--- config.mk ---
export PLATFORM = ihp-sg13g2
export DESIGN_NAME = prog_loader
export DESIGN_NICKNAME = d
export VERILOG_FILES = /design/src/rtl/prog_loader_pkg.sv /design/src/rtl/prog_loader.sv
export SDC_FILE = /design/constraint.sdc
export NUM_CORES = 1
export LEC_CHECK = 0
export BUFFER_PORTS_ARGS = -buffer_cell sg13g2_buf_2
export CORE_UTILIZATION = 40
export CTS_CLUSTER_SIZE = 8
export DETAILED_ROUTE_END_ITERATION = 8
export PLACE_DENSITY = 0.66
export REMOVE_ABC_BUFFERS = 1
export SLEW_MARGIN = 0
export SYNTH_ARGS = -nofsm -noshare
export SYNTH_HDL_FRONTEND = slang
export SYNTH_SLANG_ARGS = --single-unit
--- constraint.sdc ---
create_clock -name clk -period 1.3 [get_ports clk]
set_input_delay 0.26 -clock clk [delete_from_list [all_inputs] [get_ports clk]]
set_output_delay 0.26 -clock clk [all_outputs]
set_load 0.005 [all_outputs]
--- src/rtl/prog_loader_pkg.sv ---
// Shared loader definitions: FSM state encoding and default memory geometry.
// The instruction memory imports the same defaults so the two depths agree.
package prog_loader_pkg;

  localparam int unsigned PL_DEPTH  = 256;
  localparam int unsigned PL_ADDR_W = 8;

  typedef enum logic [2:0] {
    ST_IDLE  = 3'd0,
    ST_LOAD  = 3'd1,
    ST_FLUSH = 3'd2,
    ST_RUN   = 3'd3,
    ST_ERR   = 3'd4
  } state_t;

endpackage

--- src/rtl/prog_loader.sv ---
// Boot-time program loader: streams instruction words into the instruction
// memory, holds the core in reset while loading, and flags oversized programs.
module prog_loader
  import prog_loader_pkg::*;
#(
  parameter int unsigned DEPTH  = PL_DEPTH,
  parameter int unsigned ADDR_W = PL_ADDR_W
) (
  input  logic              clk,
  input  logic              rst,
  input  logic              start,
  input  logic              in_valid,
  input  logic [31:0]       in_data,
  input  logic              in_last,
  output logic              in_ready,
  output logic              imem_we,
  output logic [ADDR_W-1:0] imem_addr,
  output logic [31:0]       imem_wdata,
  output logic              cpu_hold,
  output logic              done,
  output logic              overflow,
  output logic [ADDR_W:0]   word_count
);

  localparam logic [ADDR_W-1:0] LAST_PTR = ADDR_W'(DEPTH - 1);

  state_t              state_q, state_d;
  logic [ADDR_W-1:0]   ptr_q, ptr_d;
  logic [ADDR_W:0]     cnt_q, cnt_d;
  logic                we_q, we_d;
  logic [ADDR_W-1:0]   addr_q, addr_d;
  logic [31:0]         wdata_q, wdata_d;
  logic                ovf_q, ovf_d;
  logic                accept;

  always_ff @(posedge clk or negedge rst) begin
    if (!rst) begin
      state_q <= ST_IDLE;
      ptr_q   <= '0;
      cnt_q   <= '0;
      we_q    <= 1'b0;
      addr_q  <= '0;
      wdata_q <= '0;
      ovf_q   <= 1'b0;
    end else begin
      state_q <= state_d;
      ptr_q   <= ptr_d;
      cnt_q   <= cnt_d;
      we_q    <= we_d;
      addr_q  <= addr_d;
      wdata_q <= wdata_d;
      ovf_q   <= ovf_d;
    end
  end

  // in_ready comes from the state register alone, so accept never loops back
  // through the upstream producer's valid logic.
  assign accept = (state_q == ST_LOAD) && in_valid;

  always_comb begin
    state_d = state_q;
    ptr_d   = ptr_q;
    cnt_d   = cnt_q;
    we_d    = 1'b0;
    addr_d  = addr_q;
    wdata_d = wdata_q;
    ovf_d   = ovf_q;

    case (state_q)
      ST_IDLE, ST_RUN: begin
        if (start) begin
          state_d = ST_LOAD;
          ptr_d   = '0;
          cnt_d   = '0;
        end
      end

      ST_ERR: begin
        if (start) begin
          state_d = ST_LOAD;
          ptr_d   = '0;
          cnt_d   = '0;
          ovf_d   = 1'b0;
        end
      end

      ST_LOAD: begin
        if (accept) begin
          we_d    = 1'b1;
          addr_d  = ptr_q;
          wdata_d = in_data;
          ptr_d   = ptr_q + ADDR_W'(1);
          cnt_d   = cnt_q + (ADDR_W + 1)'(1);
          // A last word at the final slot is a legal full-depth program.
          if (in_last) begin
            state_d = ST_FLUSH;
          end else if (ptr_q == LAST_PTR) begin
            state_d = ST_ERR;
            ovf_d   = 1'b1;
          end
        end
      end

      ST_FLUSH: state_d = ST_RUN;

      default: state_d = ST_IDLE;
    endcase
  end

  assign in_ready   = (state_q == ST_LOAD);
  assign cpu_hold   = (state_q != ST_RUN);
  assign done       = (state_q == ST_RUN);
  assign overflow   = ovf_q;
  assign word_count = cnt_q;
  assign imem_we    = we_q;
  assign imem_addr  = addr_q;
  assign imem_wdata = wdata_q;

endmodule

==> run_results.csv <==
group,metric,value,unit
finish,antenna_cells,0,
critical_path,crit_type,"register to output pin",
clock_tree,cts.clk_slew.worst_paths,30,ps
clock_tree,cts_tree,"done",
timing,finalHoldViolCount,0,
power,ir_worst_vdd,9.59,mV
synthesis,synthFlopType,"dfrbpq_1",
die,nWellTaps,0,
global_route,grt_max_degree,17,
timing,drv_fanout,1,
outcome,violations,"max-fanout violations",
timing,fin_crit_sh,94.1,%
clock_tree,clk_path_buf_depth,2,
global_route,grt_pass1_wl,14100,um
finish,nets,378,
timing,rsz0062_at_grt,"no",
clock_tree,worstSkewPairLatency,330,ps
synthesis,synth_common_cells,"62 x dfrbpq_1, 39 x mux2_1, 19 x a21o_1",
critical_path,r2r-start,"state_q[0]$_DFFE_PN0P_",
synthesis,ys_ff_latch,62,
die,io_pins,91,
finish,drive_gt1_share,35.2,%
power,clkPwrFrac,21.2,%
power,combPwrFrac,24.1,%
clock_tree,cts-htree-levels,4,
power,seq_power_share,54.7,%
clock_tree,cts_buffers,17,
synthesis,ys_top_cells_by_area,"dfrbpq_1 62%, mux2_1 14%, a21o_1 4.9%, nand2_1 2.2%, o21ai_1 1.9%",
synthesis,synth_top_area_share,62.0,%
synthesis,synth_most_common_cell,"dfrbpq_1",
synthesis,seq_area_frac_synth,62.0,%
synthesis,synthCells,217,
critical_path,worstSetupEndpointType,"output pin",
die,rows,28,
detailed_routing,drt_iter0_markers,96,
synthesis,synth_cell_types,25,
finish,finalInstanceArea,0.00624,sq mm
power,p_int,5.39,mW
clock_tree,postCtsSetupBuffers,0,
die,start_util,42.1,%
placement,placed_cells,322,
power,switchingPower,1.44,mW
die,die_x,146,um
critical_path,crit_top_cell,"buf_2",
critical_path,worstPathRequired,1040,ps
timing,tightest_slew,230,ps
die,dieArea,0.0212,sq mm
finish,fin_util,53.6,%
worst_hold_path,holdCritPathClass,"input pin to register",
power,p_per_area,1100,mW/mm^2
detailed_routing,wl_metal3,4610,um
critical_path,worstReg2RegEnd,"word_count[8]$_DFFE_PN0P_",
finish,area_growth,27.3,%
placement,place_congestion,0.536,
die,die_h,146,um
detailed_routing,num_vias,1999,
global_route,grt_overflow_total,0,
critical_path,slowest_stage,"dfrbpq_1",
detailed_routing,routed_wl,9170,um
detailed_routing,drc,0,
critical_path,rr_worst_depth,6,
worst_hold_path,hold_end,"state_q[2]$_DFFE_PN0P_",
timing,max_freq,818,MHz
synthesis,syn_avg_cell_area,22.6,sq um
finish,instances_no_fill,341,
clock_tree,clock_sinks,62,
placement,dpl_cell_area,0.00583,sq mm
critical_path,r2r_setup_slack,100,ps
critical_path,crit_chain,"nor2b_2 -> buf_2 -> nand2_1 -> inv_1 -> buf_2",
critical_path,slowest_delay,220,ps
timing,maxSlewViolCount,0,
synthesis,ys.warnings.count,1,
critical_path,cp-start-kind,"register",
clock_tree,cts_resized,0,
job,drv_cap,0,
timing,max_slew_margin,90.8,%
global_route,grt_pass1_vias,2077,
placement,dp_hpwl,7150,um
timing,fin_crit,1220,ps
clock_tree,cts-root-buf,"buf_4",
timing,setup-violations-final,0,
detailed_routing,final_antenna_net_count,0,
detailed_routing,vias_per_cell,5.86,
power,p_leak,383,nW
worst_hold_path,hold_path.startpoint,"start",
die,core_area,0.0116,sq mm
critical_path,critical_path.max_fanout,5,
detailed_routing,dr.pass1.iters,4,
critical_path,arrival,960,ps
placement,io_buffers,90,
global_route,antenna_found_initial,0,
clock_tree,cts_hold_buf,0,
synthesis,yosysTopAreaCell,"dfrbpq_1",
global_route,grt.total_usage,6.09,%
worst_hold_path,holdPathStages,2,
synthesis,syn-cell-area,0.00490,sq mm
outcome,status,"finished, violations left",
detailed_routing,metal2_length,4440,um
detailed_routing,wl_metal4,122,um
detailed_routing,avgRoutedWirePerCell,26.9,um
power,p_sw_share,21.1,%
timing,finClkSkew,6.64,ps
==> final cells by class <==
cell class | count | area, sq um
fillers | 628 | 5400
clock inverters | 2 | 10.9
inverters | 11 | 65.3
repair buffers | 117 | 1090
multi-input cells | 132 | 1640
clock buffers | 17 | 392
flip-flops and latches | 62 | 3040
==> layer usage <==
metal   vias up  track usage, %  part of all wire (%)
Metal1     1070               -                     -
Metal2      893            14.3                    48
Metal3       36            10.5                    50
Metal4        0               0                   1.3
Metal5        -               0                     0
==> kinds of logic after synthesis <==
logic type,count (synthesis),synth area share (%)
compound gates,39,8.82
flops,62,62.0
simple gates,54,10.2
buf+inv,23,4.52
mux,39,14.5
==> power groups by stage <==
stage | sequential, mW | clock (mW) | combinational [mW]
after floorplan | 3.73 | 0 | 0.794
after global placement | 3.74 | 0 | 1.66
after detailed placement | 3.76 | 0 | 1.67
after CTS | 3.74 | 1.47 | 1.68
after global routing | 3.80 | 1.57 | 1.81
final | 3.74 | 1.45 | 1.65
==> how the worst max path moves through the flow <==
stage               depth (start not counted)              startpoint  slack, ps                   endpoint
finish                                      5  state_q[0]$_DFFE_PN0P_         80                       done
detailed placement                          6  state_q[0]$_DFFE_PN0P_         90  word_count[8]$_DFFE_PN0P_
CTS                                         5  state_q[0]$_DFFE_PN0P_         40                       done
global placement                            6                in_valid        120  word_count[8]$_DFFE_PN0P_
floorplan                                   5  state_q[0]$_DFFE_PN0P_       -490       overflow$_DFFE_PN0P_
global route                                5  state_q[0]$_DFFE_PN0P_          6                       done
==> flip-flops by register name, indices dropped and copies added (netlist names) <==
| register | flops |
|---|---|
| imem_addr | 8 |
| word_count | 9 |
| ptr_q | 8 |
| imem_wdata | 32 |
| state_q | 3 |
| overflow | 1 |
| imem_we | 1 |
==> through the flow <==
step / hold WS, ps / setup TNS (ps) / worst slack (ps) / total power, mW
final: 115 / 0 / 77.1 / 6.83
after global routing: 95.6 / 0 / 5.52 / 7.17
after CTS: 106 / 0 / 42.7 / 6.90
after detailed placement: 282 / 0 / 86.8 / 5.43
after global placement: 273 / 0 / 122 / 5.40
after floorplan: 270 / -17040 / -488 / 4.53
==> placed cells by master (no fill, tap or decap), drive strengths merged <==
master and instances:
nand4 6, and4 2, nor3 8, nand3b 1, nor2 3, buf 134
a22oi 2, nand2 15, mux2 39, a221oi 1, or2 1, a21oi 7
a21o 19, and3 2, dfrbpq 62, or4 1, nand3 9, o21ai 10
and2 5, nor2b 1, inv 13
==> worst max-delay path: cells and delay by family, from the launching register on <==
| kind | cells | cell delay (ps) |
|---|---|---|
| flops | 1 | 220 |
| buf+inv | 3 | 220 |
| simple gates | 2 | 200 |
(Power assumes the default switching activity.)
